## src/rtl/lunar_lander_core.sv

```systemverilog
// Lunar lander engine: BCD ten's-complement flight physics on one clock with an
// internal tick divider, pushbutton decode and a sign/magnitude display value.
module lunar_lander_core #(
    parameter int unsigned         DIGITS      = 4,
    parameter logic [4*DIGITS-1:0] FUEL_INIT   = 'h0800,
    parameter logic [4*DIGITS-1:0] ALT_INIT    = 'h4500,
    parameter logic [4*DIGITS-1:0] VEL_INIT    = 'h0000,
    parameter logic [4*DIGITS-1:0] THRUST_INIT = 'h0005,
    parameter logic [4*DIGITS-1:0] GRAV        = 'h0005,
    parameter logic [4*DIGITS-1:0] SAFE_VEL    = 'h0030,
    parameter int unsigned         TICK_DIV    = 25
) (
    input  logic                  clk,
    input  logic                  reset,
    input  logic [19:0]           in,
    output logic [4*DIGITS-1:0]   alt,
    output logic [4*DIGITS-1:0]   vel,
    output logic [4*DIGITS-1:0]   fuel,
    output logic [4*DIGITS-1:0]   thrust,
    output logic [1:0]            disp_sel,
    output logic [4*DIGITS-1:0]   disp_mag,
    output logic                  disp_neg,
    output logic                  step,
    output logic                  paused,
    output logic                  land,
    output logic                  crash
);
    localparam int unsigned W  = 4 * DIGITS;
    localparam int unsigned CW = (TICK_DIV > 1) ? $clog2(TICK_DIV) : 1;

    typedef enum logic [2:0] {FLY, PAUSE, UPDATE, CHECK, HALT} state_t;

    function automatic logic [W-1:0] bcd_add(input logic [W-1:0] a, input logic [W-1:0] b,
                                             input logic cin);
        logic [W-1:0] r;
        logic         c;
        logic [4:0]   s;
        r = '0;
        c = cin;
        for (int i = 0; i < int'(DIGITS); i++) begin
            s = 5'(a[4*i +: 4]) + 5'(b[4*i +: 4]) + 5'(c);
            if (s > 5'd9) begin
                r[4*i +: 4] = 4'(s - 5'd10);
                c = 1'b1;
            end else begin
                r[4*i +: 4] = s[3:0];
                c = 1'b0;
            end
        end
        return r;
    endfunction

    // a - b as a + nines(b) + 1
    function automatic logic [W-1:0] bcd_sub(input logic [W-1:0] a, input logic [W-1:0] b);
        logic [W-1:0] n;
        for (int i = 0; i < int'(DIGITS); i++) n[4*i +: 4] = 4'(4'd9 - b[4*i +: 4]);
        return bcd_add(a, n, 1'b1);
    endfunction

    function automatic logic is_neg(input logic [W-1:0] x);
        return x[W-1 -: 4] >= 4'd5;
    endfunction

    state_t          state_q, state_d;
    logic [CW-1:0]   cnt_q, cnt_d;
    logic [W-1:0]    thrust_req_q, req_d;
    logic [W-1:0]    alt_d, vel_d, fuel_d, thrust_d;
    logic [1:0]      sel_d;
    logic            step_d, land_d, crash_d;
    logic [2:0]      key_hist_q;
    logic [4:0]      code_c, code1_q, code2_q;
    logic            press_c;
    logic [W-1:0]    alt_sum_c, vel_next_c, fuel_diff_c, vel_mag_c, sel_val_c;
    logic            fuel_short_c;

    // OR-encode of every asserted key
    always_comb begin
        code_c = '0;
        for (int i = 0; i < 20; i++) begin
            if (in[i]) code_c = code_c | 5'(i);
        end
    end

    assign press_c      = key_hist_q[1] & ~key_hist_q[2];
    assign alt_sum_c    = bcd_add(alt, vel, 1'b0);
    assign vel_next_c   = bcd_add(bcd_sub(vel, GRAV), thrust, 1'b0);
    assign fuel_diff_c  = bcd_sub(fuel, thrust);
    assign fuel_short_c = is_neg(fuel_diff_c);
    assign vel_mag_c    = is_neg(vel) ? bcd_sub('0, vel) : vel;

    always_ff @(posedge clk) begin
        if (reset) begin
            state_q      <= FLY;
            cnt_q        <= '0;
            alt          <= ALT_INIT;
            vel          <= VEL_INIT;
            fuel         <= FUEL_INIT;
            thrust       <= THRUST_INIT;
            thrust_req_q <= THRUST_INIT;
            disp_sel     <= '0;
            step         <= 1'b0;
            paused       <= 1'b0;
            land         <= 1'b0;
            crash        <= 1'b0;
            key_hist_q   <= '0;
            code1_q      <= '0;
            code2_q      <= '0;
        end else begin
            state_q      <= state_d;
            cnt_q        <= cnt_d;
            alt          <= alt_d;
            vel          <= vel_d;
            fuel         <= fuel_d;
            thrust       <= thrust_d;
            thrust_req_q <= req_d;
            disp_sel     <= sel_d;
            step         <= step_d;
            paused       <= (state_d == PAUSE);
            land         <= land_d;
            crash        <= crash_d;
            key_hist_q   <= {key_hist_q[1:0], |in};
            code1_q      <= code_c;
            code2_q      <= code1_q;
        end
    end

    always_comb begin
        state_d  = state_q;
        cnt_d    = cnt_q;
        alt_d    = alt;
        vel_d    = vel;
        fuel_d   = fuel;
        thrust_d = thrust;
        req_d    = thrust_req_q;
        sel_d    = disp_sel;
        step_d   = 1'b0;
        land_d   = land;
        crash_d  = crash;

        if (press_c && code2_q <= 5'd9) req_d = W'(code2_q[3:0]);
        if (press_c && code2_q >= 5'd16 && code2_q <= 5'd19) sel_d = 2'(5'd19 - code2_q);

        case (state_q)
            FLY: begin
                // pause wins over the tick so the held count resumes intact
                if (press_c && code2_q == 5'd10) begin
                    state_d = PAUSE;
                end else if (cnt_q == CW'(TICK_DIV - 1)) begin
                    cnt_d   = '0;
                    state_d = UPDATE;
                    step_d  = 1'b1;
                end else begin
                    cnt_d = cnt_q + CW'(1);
                end
            end
            PAUSE: begin
                if (press_c && code2_q == 5'd10) state_d = FLY;
            end
            UPDATE: begin
                alt_d    = alt_sum_c;
                vel_d    = vel_next_c;
                fuel_d   = fuel_short_c ? '0 : fuel_diff_c;
                thrust_d = (fuel == '0 || fuel_short_c) ? '0 : thrust_req_q;
                state_d  = CHECK;
            end
            CHECK: begin
                if (is_neg(alt)) begin
                    if (vel_mag_c <= SAFE_VEL) land_d = 1'b1;
                    else crash_d = 1'b1;
                    alt_d   = '0;
                    vel_d   = '0;
                    state_d = HALT;
                end else begin
                    state_d = FLY;
                end
            end
            HALT: begin
                alt_d = '0;
                vel_d = '0;
                if (press_c && code2_q == 5'd11) begin
                    alt_d    = ALT_INIT;
                    vel_d    = VEL_INIT;
                    fuel_d   = FUEL_INIT;
                    thrust_d = THRUST_INIT;
                    req_d    = THRUST_INIT;
                    land_d   = 1'b0;
                    crash_d  = 1'b0;
                    cnt_d    = '0;
                    state_d  = FLY;
                end
            end
            default: state_d = FLY;
        endcase
    end

    // display value in sign/magnitude form
    always_comb begin
        case (disp_sel)
            2'd0:    sel_val_c = alt;
            2'd1:    sel_val_c = vel;
            2'd2:    sel_val_c = fuel;
            default: sel_val_c = thrust;
        endcase
    end

    assign disp_neg = is_neg(sel_val_c);
    assign disp_mag = disp_neg ? bcd_sub('0, sel_val_c) : sel_val_c;

endmodule

```

## config.mk

```make
export PLATFORM = ihp-sg13g2
export DESIGN_NAME = lunar_lander_core
export DESIGN_NICKNAME = d
export VERILOG_FILES = /design/src/rtl/lunar_lander_core.sv
export SDC_FILE = /design/constraint.sdc
export NUM_CORES = 1
export LEC_CHECK = 0
export BUFFER_PORTS_ARGS = -buffer_cell sg13g2_buf_1
export CAP_MARGIN = 20
export CORE_ASPECT_RATIO = 0.7
export CORE_UTILIZATION = 55
export DETAILED_ROUTE_END_ITERATION = 6
export PLACE_DENSITY_LB_ADDON = 0.1
export SYNTH_ARGS = -nofsm -noshare
export SYNTH_HDL_FRONTEND = slang
export SYNTH_SLANG_ARGS = --single-unit
```

## constraint.sdc

```tcl
create_clock -name clk -period 7.2 [get_ports clk]
set_input_delay 1.08 -clock clk [delete_from_list [all_inputs] [get_ports clk]]
set_output_delay 1.08 -clock clk [all_outputs]
set_load 0.05 [all_outputs]
```

== Yosys cells after proc, flatten, opt, wreduce, memory -nomap -nowiden ==
Index checks and enable logic that the tools add are counted.
Word-level totals
  input port bits: 22
  output and inout bits: 87
  register bits: 107
  word-level logic and storage cells: 256
Operators by class
  multiplexer cells: 95
  eq/ne operators: 15
  reductions and logical operators: 20
  magnitude comparators: 32
  bitwise logic cells: 3
  $add $sub $neg: 76
Operator list (number)
  two-way mux 16 bit: 10
  case mux 16 bit (3 select lines): 3
  two-way mux 4 bit: 32
  > comparator 5 x 4 -> 1 bit, second input constant: 24
  subtractor 4 bit, second input constant: 24
  case mux 16 bit (2 select lines): 2
  adder 4 x 4 -> 5 bit: 12
  adder 5 x 1 -> 5 bit: 12
  subtractor 4 bit, first input constant: 12
  two-way mux 5 bit: 7
  adder 4 x 1 -> 5 bit: 6
  two-way mux 3 bit: 9
  two-way mux 1 bit: 25
  OR reduction 20 bit: 1
  greater-or-equal comparator 4 x 3 -> 1 bit, second input constant: 4
  <= comparator 16 x 6 -> 1 bit, second input constant: 1
  logical NOT 16 bit: 1
  adder 4 x 4 -> 5 bit, second input constant: 3
  adder 5 x 1 -> 5 bit, second input constant: 3
  two-way mux 15 bit: 1
  case mux 3 bit (5 select lines): 1
  adder 4 x 1 -> 5 bit, second input constant: 2
  == test 5 x 4 -> 1 bit, second input constant: 2
  != test 2 bit, second input constant: 5
  other kinds (26): 39

== Logic depth before layout (Yosys ltp) ==
Gate-level depths: netlist (run 1).
  word-level depth: 19
  depth in mapped cells: 32
  mapped depth without buffers: 18

== Worst setup path before layout (run 1) ==
Ideal clock, no wire load.
  path kind: flip-flop to output port
  start point: register disp_sel[1]
  end point: output port disp_mag[13]
  cell stages (with the launch flop): 17
  arrival time: 2.916 ns
  setup slack: 3.204 ns
  data required time: 6.120 ns
  buffers on the path: 2
  cells stage by stage: dfrbpq_1 > buf_1 > mux4_1 > buf_1 > or2_1 > mux2_1 > nor2_1 > nand2b_1 > inv_1 > mux2_1 > nor2b_1 > inv_1 > nor4_1 > nand2b_1 > nor2b_1 > inv_1 > a221oi_1
Between the ends
  cells in the longest elaborated chain, start to end: 16
  elaborated cells between the ends (all ways): 23
  classes of those cells: add/sub (9); order compare (5); eq/ne (2); mux (6); reduce/logical (1)
RTL lines
  start, declared: line 20  | output logic [1:0] disp_sel,
  start signal, assigned: line 116  | disp_sel <= sel_d;
  == test 2 bit, or another cell as far along: line 198  | case (disp_sel)
  case mux 16 bit (3 select lines) (*): line 198
  subtractor 4 bit: line 56  | for (int i = 0; i < int'(DIGITS); i++) n[4*i +: 4] = 4'(4'd9 - b[4*i +: 4]);
  adder 4 x 1 -> 5 bit: line 41  | s = 5'(a[4*i +: 4]) + 5'(b[4*i +: 4]) + 5'(c);
  > comparator 5 x 4 -> 1 bit: line 42  | if (s > 5'd9) begin
  two-way mux 1 bit: line 42
  adder 4 x 1 -> 5 bit: line 41
  > comparator 5 x 4 -> 1 bit: line 42
  two-way mux 1 bit: line 42
  adder 4 x 1 -> 5 bit: line 41
  > comparator 5 x 4 -> 1 bit: line 42
  two-way mux 1 bit: line 42
  adder 4 x 1 -> 5 bit: line 41
  subtractor 4 bit or > comparator 5 x 4 -> 1 bit (tied branches): line 43, 42
  two-way mux 4 bit: line 42
  two-way mux 16 bit (*): line 207  | assign disp_mag = disp_neg ? bcd_sub('0, sel_val_c) : sel_val_c;
  end, declared: line 21  | output logic [4*DIGITS-1:0] disp_mag,
Every way passes the cells marked *; elsewhere a longest branch is shown, timed or not.

== Worst setup path in the final report (run 1) ==
  start point: register fuel[1]
  end point: register thrust[13]
Between the ends
  cells in the longest elaborated chain, start to end: 17
  elaborated cells between the ends (all ways): 19
  classes of those cells: add/sub (6); order compare (5); mux (6); reduce/logical (2)
RTL lines
  start, declared: line 18  | output logic [4*DIGITS-1:0] fuel,
  start signal, assigned: line 113  | fuel <= fuel_d;
  adder 4 x 4 -> 5 bit: line 41
  adder 5 x 1 -> 5 bit: line 41
  > comparator 5 x 4 -> 1 bit: line 42
  two-way mux 1 bit: line 42
  adder 5 x 1 -> 5 bit: line 41
  > comparator 5 x 4 -> 1 bit: line 42
  two-way mux 1 bit: line 42
  adder 5 x 1 -> 5 bit: line 41
  > comparator 5 x 4 -> 1 bit: line 42
  two-way mux 1 bit: line 42
  adder 5 x 1 -> 5 bit: line 41
  subtractor 4 bit or > comparator 5 x 4 -> 1 bit (tied branches): line 43, 42
  two-way mux 4 bit: line 42
  greater-or-equal comparator 4 x 3 -> 1 bit: line 61  | return x[W-1 -: 4] >= 4'd5;
  logical OR 1 bit (*): line 163  | thrust_d = (fuel == '0 || fuel_short_c) ? '0 : thrust_req_q;
  two-way mux 16 bit (*): line 163
  case mux 16 bit (2 select lines) (*): line 143  | case (state_q)
  end signal, assigned: line 114  | thrust <= thrust_d;
  end, declared: line 19  | output logic [4*DIGITS-1:0] thrust,
Marked as above.
A chain may end at the register's enable or synchronous reset.

==> metrics, run 1 <==
core area=0.03862 sq mm; Metal4 routed WL=2.398 mm; pre-CTS setup slack=2488 ps; warnings from Yosys=1; die width=273.1 um; final WL=51.38 mm; Initial Util=56.53%; FP Rows=43; RSZ-0062 raised after global routing=false; Post-Syn Area=0.02183 sq mm; DR WL Metal3=24.00 mm; Clock Sink Count=106; cts repair resizes=0; Via density=6.570; setup ws final=2384 ps; Top Ports=109; peak supply drop=0.002669 V; setup repair bufs after CTS=0; GRT Total Usage=12.01%; vias in the first global route=12450; clk_skew=4.442 ps; fin. max-slew vios=0; flops & latches, synth=106; Crit Path Category=flip-flop to flip-flop; post-cts hold buffer count=0; area leader, netlist=dfrbpq_1; Syn Area/Cell=11.97 sq um; proportion of layout cells with a drive suffix above 1=1.443%; Synth Instances=1824; pin count of the biggest net entering global routing=17; worst-skew pair later-pin latency=310 ps; GP Congestion=0.5151; Root Driver=buf_8; Req. time, crit path=7370 ps; Max-slew headroom=76.84%; Clock transition at path regs=30 ps; die area=0.05509 sq mm; wire length on Metal2=24.88 mm; area share of the largest cell type after synthesis=23.79%; TNS Setup=0 ps; Well Taps=0; Final Hold Fails=0; Worst Setup End Kind=flip-flop; crit path launch type=flip-flop; Setup-failing EPs final=0; Final HPWL DP=40.93 mm; most frequent cell after synthesis=buf_1; peak per-stage delay on the critical path=440 ps; cell seen most often among critical-path stages=o21ai_1; Max FO, Critical Path=8; crit path time final=4816 ps; critical path data arrival time=4990 ps; Pre-Repair DR Iteration Count=5; Seq/Total Area, Yosys=23.79%; Avg WL per Cell=26.47 um; Worst Hold Class=flip-flop to flip-flop; CTS max path bufs=2; Worst Tran Pin Value=580.7 ps; Power Dens Cells=59.71 mW/mm^2; antenna viol nets, final=0; diode count=0; DRC violations left=0; CTS tree=done; outcome=finished, violations left; top post-synthesis cells by area=dfrbpq_1, o21ai_1, buf_1, nor2_1, nand2_1; failing checks=max-fanout violations; initial antenna violation count=0; crit path max-delay cell type=nand4_1; ratio of final minimum period to clock period=66.89%; max-fanout violation count=1; total number of vias=12750; synth unique cells=41; number of CTS-inserted buffers=17; number of DRC markers in iteration 0=862; number of port buffers=106; CTS HTree Levels=4; Pleak=1055 nW; FMAX=207.6 MHz; Area growth syn-to-layout=5.078%; Layout Nets=1959; total gr overflow=0; first-pass GRT wire length=80.39 mm; ys flop type=dfrbpq_1; crit path cell chain=buf_1 > inv_1 > o21ai_1 > nand4_1 > o21ai_1 > nand4_1 > xnor2_1 > mux2_1 > and4_2 > a21o_1 > nand4_1 > mux2_1 > a221oi_1 > nor2_2 > o21ai_1 > a22oi_1 > o21ai_1 > nand3_1 > buf_1 > o21ai_1; max cap viols=0; die height=201.7 um; top cells by count, synth=buf_1, o21ai_1, nor2_1, nand2_1, a21oi_1
==> layout by cell type (no fill, tap or decap), types with 8 or more instances in the layout <==
master      n
nand2b_1   47
and4_1      8
inv_1      87
mux2_1     30
a22oi_1    47
o21ai_1   194
tiehi     106
or3_1      13
buf_1     235
a21oi_1   119
nand3_1    65
nand4_1    37
or4_1       9
mux4_1     15
and3_1     10
buf_16     16
nand2_1   175
dfrbpq_1  106
xor2_1     20
a21o_1     56
xnor2_1    69
nor4_1     36
nor2b_1    48
nand3b_1   16
and2_1     40
nor2_1    189
or2_1      24
a221oi_1   39
nor3_1     71
==> registers in the layout, summed over array words and instances, names as in the netlist, 2 cells and up <==
name          count
state_q           3
vel              16
cnt_q             5
fuel             15
key_hist_q        3
code2_q           5
disp_sel          2
thrust           16
thrust_req_q     16
alt              16
code1_q           5
==> metrics by stage <==
stage | area (sq um) | total power [mW] | cells | util [%] | hold WS (ps)
floorplan | 22600 | 0.8354 | 1930 | - | 246.4
global placement | 22160 | 0.8452 | 1918 | 57.37 | 247.7
detailed placement | 22160 | 0.8458 | 1918 | 57.37 | 249.7
CTS | 22940 | 1.373 | 1941 | 59.40 | 257.3
global route | 22940 | 1.403 | 1941 | 59.40 | 258.8
finish | 22940 | 1.370 | 1941 | 59.40 | 256.9
==> logic make-up (layout without fill, tap and decap cells) <==
kind of cell / Yosys count / after routing / synth area share [%]
xor+xnor: 89 / 89 / 5.918
buf+inv: 329 / 340 / 11.89
compound gates: 456 / 456 / 21.26
flops: 106 / 106 / 23.79
other cells: 2 / 108 / 0.06649
simple gates: 797 / 797 / 31.96
mux: 45 / 45 / 5.112
==> path summary, 6_finish.rpt <==
check,start,to,slack (ps),depth (start not counted)
max,fuel[1]$_SDFFE_PP0P_,thrust[13]$_SDFFE_PP0P_,2380,20
min,key_hist_q[0]$_SDFF_PP0_,key_hist_q[1]$_SDFF_PP0_,260,1
max reg2reg,fuel[1]$_SDFFE_PP0P_,thrust[13]$_SDFFE_PP0P_,2380,20
min reg2reg,key_hist_q[0]$_SDFF_PP0_,key_hist_q[1]$_SDFF_PP0_,260,1
==> area by class of cell <==
cell class / instances / area [sq um]
sequential: 106 / 5193
clock inverter: 6 / 32.66
multi-input combinational: 1387 / 14030
clock buffer: 17 / 749.3
timing repair buffer: 235 / 1706
fill: 2282 / 15680
tie: 108 / 783.8
inverter: 82 / 448.2
==> metal layers <==
metal	GRT usage [%]	share of wire (%)
Metal3	20.80	47
Metal5	0	0.19
Metal2	27.59	48
Metal4	0.1753	4.7
==> worst max-delay path, delay by kind of cell (launching register included) <==
kind                      cells  cell delay [ps]
and+or+nand+nor               6             1790
AOI/OAI and AO/OA             8             1410
buffers and inverters         3              470
muxes                         2              470
xor gates and xnor gates      1              330
DFF                           1              210
==> where the power goes <==
part	internal (mW)	switching (mW)
Sequential	0.796	0.00311
Combinational	0.0132	0.0271
Clock	0.336	0.194
Total	1.14	0.224
Power figures use the tool's default switching activity.
==> run 2: changes to the inputs <==
==> constraint.sdc (replaced) <==
create_clock -name clk -period 5 [get_ports clk]
set_input_delay 0.75 -clock clk [delete_from_list [all_inputs] [get_ports clk]]
set_output_delay 0.75 -clock clk [all_outputs]
set_load 0.05 [all_outputs]
==> run 2 against run 1 <==
  * The run still ends with max-fanout violations unresolved
  * Flip-flop and latch count unchanged
  * Register-to-register slack worse by 2000 ps
  * Global-route usage about the same
  * Sequential power up 44%
  * Final area about the same
  * Non-clock buffer count up 1
  * Worst setup slack worse by 2000 ps
  * Clock power up 43%
  * Die area unchanged
  * Utilization about the same
  * Critical path depth unchanged
  * Critical endpoint is now fuel[0]$_SDFFE_PP0P_
  * Largest cell class unchanged
==> metrics, run 2 (synthesized netlist as in run 1, its figures left out) <==
outcome=finished, violations left; failing checks=max-fanout violations; Clk pwr share=38.5% (-0.2 points); number of DRC markers in iteration 0=901 (+4.5%); setup repair bufs after CTS=0 (unchanged); Top Ports=109 (unchanged); final WL=51.59 mm (+0.42%); Via density=6.606 (+0.54%); Max FO, Critical Path=8 (unchanged); initial antenna violation count=0 (unchanged); Initial Util=56.53% (unchanged); post-cts hold buffer count=0 (unchanged); Worst Tran Pin Value=565.0 ps (-15.68 ps); first-pass GRT wire length=80.14 mm (-0.30%); clk_skew=5.071 ps (+0.6295 ps); ratio of final minimum period to clock period=92.86% (+26 points); die width=273.1 um (unchanged); max cap viols=0 (unchanged); Root Driver=buf_8; sequential fraction of design power=58.6% (+0.3 points); CTS max path bufs=2 (unchanged); Layout Nets=1960 (+0.051%); TNS Setup=0 ps (unchanged); Area growth syn-to-layout=5.111% (about the same); number of CTS-inserted buffers=17 (unchanged); CTS tree=done; Avg WL per Cell=26.57 um (+0.37%); total gr overflow=0 (unchanged); crit path time final=4643 ps (-173.3 ps); vias in the first global route=12220 (-1.8%); cts repair resizes=0 (unchanged); Hold Startpoint=code1_q[1]$_SDFF_PP0_; Crit Path Category=flip-flop to flip-flop; antenna viol nets, final=0 (unchanged); Well Taps=0 (unchanged); pin count of the biggest net entering global routing=17 (unchanged); Pleak=1063 nW (+0.80%); commonest non-fill, non-tap cells in the layout=buf_1, o21ai_1, nor2_1; Max-slew headroom=77.47% (+0.63 points); worst-skew pair later-pin latency=310 ps (about the same); FMAX=215.4 MHz (+3.7%); fillers=2231 (-2.2%); number of port buffers=106 (unchanged); Req. time, crit path=5160 ps (-2210 ps); Overall Power=1.965 mW (+43%); most common cell after layout, fill and taps aside=buf_1; setup ws final=357.1 ps (-2027 ps); Pre-Repair DR Iteration Count=5 (unchanged); core area=0.03862 sq mm (unchanged); P_sw=0.3157 mW (+41%); fin. max-slew vios=0 (unchanged); worst hold path endpoint=code2_q[1]$_SDFF_PP0_; total number of vias=12830 (+0.59%); die height=201.7 um (unchanged); critical path data arrival time=4800 ps (-190 ps); proportion of layout cells with a drive suffix above 1=1.442% (about the same); CTS HTree Levels=4 (unchanged); peak supply drop=0.002970 V (+11%); r2r setup slk=360 ps (-2030 ps); FP Rows=43 (unchanged); combinational power share=3.0% (about the same); max-fanout violation count=1 (unchanged); placed cells=1919 (+0.052%); Hold Path Cell Cnt=1 (unchanged); Clock Sink Count=106 (unchanged); diode count=0 (unchanged); Clock transition at path regs=30 ps (about the same); RSZ-0062 raised after global routing=false; Final HPWL DP=41.52 mm (+1.4%); GRT Total Usage=12.03% (+0.012 points); switch share=16.07% (-0.29 points); Final Hold Fails=0 (unchanged); crit path launch type=flip-flop; internal power=1.648 mW (+44%); Setup-failing EPs final=0 (unchanged); reg2reg start=fuel[1]$_SDFFE_PP0P_; Worst Hold Class=flip-flop to flip-flop; die area=0.05509 sq mm (unchanged); Reg-to-Reg End=fuel[0]$_SDFFE_PP0P_; Worst Setup End Kind=flip-flop; DRC violations left=0 (unchanged); final non-filler cell total=1942 (+0.052%); GP Congestion=0.5071 (-1.6%); Power Dens Cells=85.64 mW/mm^2 (+43%); pre-CTS setup slack=496.9 ps (-1991 ps); worst r2r path cells=20 (unchanged)
-- run 2: worst max-delay path, cell delays in order (launching register included) --
cell      delay [ps]
dfrbpq_1         220
buf_1            170
inv_1             70
o21ai_1          110
nand4_1          280
o21ai_1          160
nand4_1          460
xnor2_1          330
mux2_1           230
and4_2           150
o21ai_1          260
nand3_1          150
mux2_1           240
a221oi_1         350
nor2_2           180
o21ai_1          230
a22oi_1          120
o21ai_1          260
buf_1            230
nor2_1           130
nor3_1           160
-- run 2: cell type report --
type	instances	area [sq um]	area share, %
tie	108	783.8	3.416
clock buffer	17	749.3	3.266
inverter	82	448.2	1.953
timing repair buffer	236	1713	7.464
multi-input combinational	1387	14030	61.13
clock inverter	6	32.66	0.1423
sequential	106	5193	22.63
-- run 2: metal layers --
| metal | share of wire [%] | wire (um) | track usage (%) |
|---|---|---|---|
| Metal4 | 4.8 | 2480 | 0.1067 |
| Metal3 | 47 | 24040 | 20.54 |
| Metal5 | 0.26 | 134 | 0 |
| Metal2 | 48 | 24940 | 28.04 |
-- run 2: how the worst max path moves through the flow --
stage | startpoint | end | slack (ps) | cells after the start
after floorplan | disp_sel[1]$_SDFFE_PP0P_ | disp_mag[13] | 1330 | 16
after global placement | fuel[1]$_SDFFE_PP0P_ | fuel[2]$_SDFFE_PP0P_ | 810 | 20
after detailed placement | fuel[1]$_SDFFE_PP0P_ | fuel[13]$_SDFFE_PP0P_ | 500 | 19
after CTS | fuel[1]$_SDFFE_PP0P_ | fuel[0]$_SDFFE_PP0P_ | 460 | 20
after global routing | fuel[1]$_SDFFE_PP0P_ | fuel[7]$_SDFFE_PP0P_ | 40 | 19
final | fuel[1]$_SDFFE_PP0P_ | fuel[0]$_SDFFE_PP0P_ | 360 | 20
-- run 2: power groups by stage --
stage / Combinational (mW) / Sequential (mW) / Clock, mW
5_1_grt: 0.0645 / 1.15 / 0.796
3_3_place_gp: 0.0559 / 1.16 / 0
6_report: 0.0584 / 1.15 / 0.756
3_5_place_dp: 0.0565 / 1.16 / 0
2_1_floorplan: 0.0440 / 1.16 / 0
4_1_cts: 0.0566 / 1.15 / 0.767
-- run 2: per-stage QoR --
stage                     area, sq um  utilization [%]  hold slack, ps
final                           22950            59.42           259.1
after global routing            22950            59.42           266.0
after floorplan                 22600                -           246.4
after CTS                       22950            59.42           258.1
after detailed placement        22160            57.39           249.5
after global placement          22160            57.39           247.5
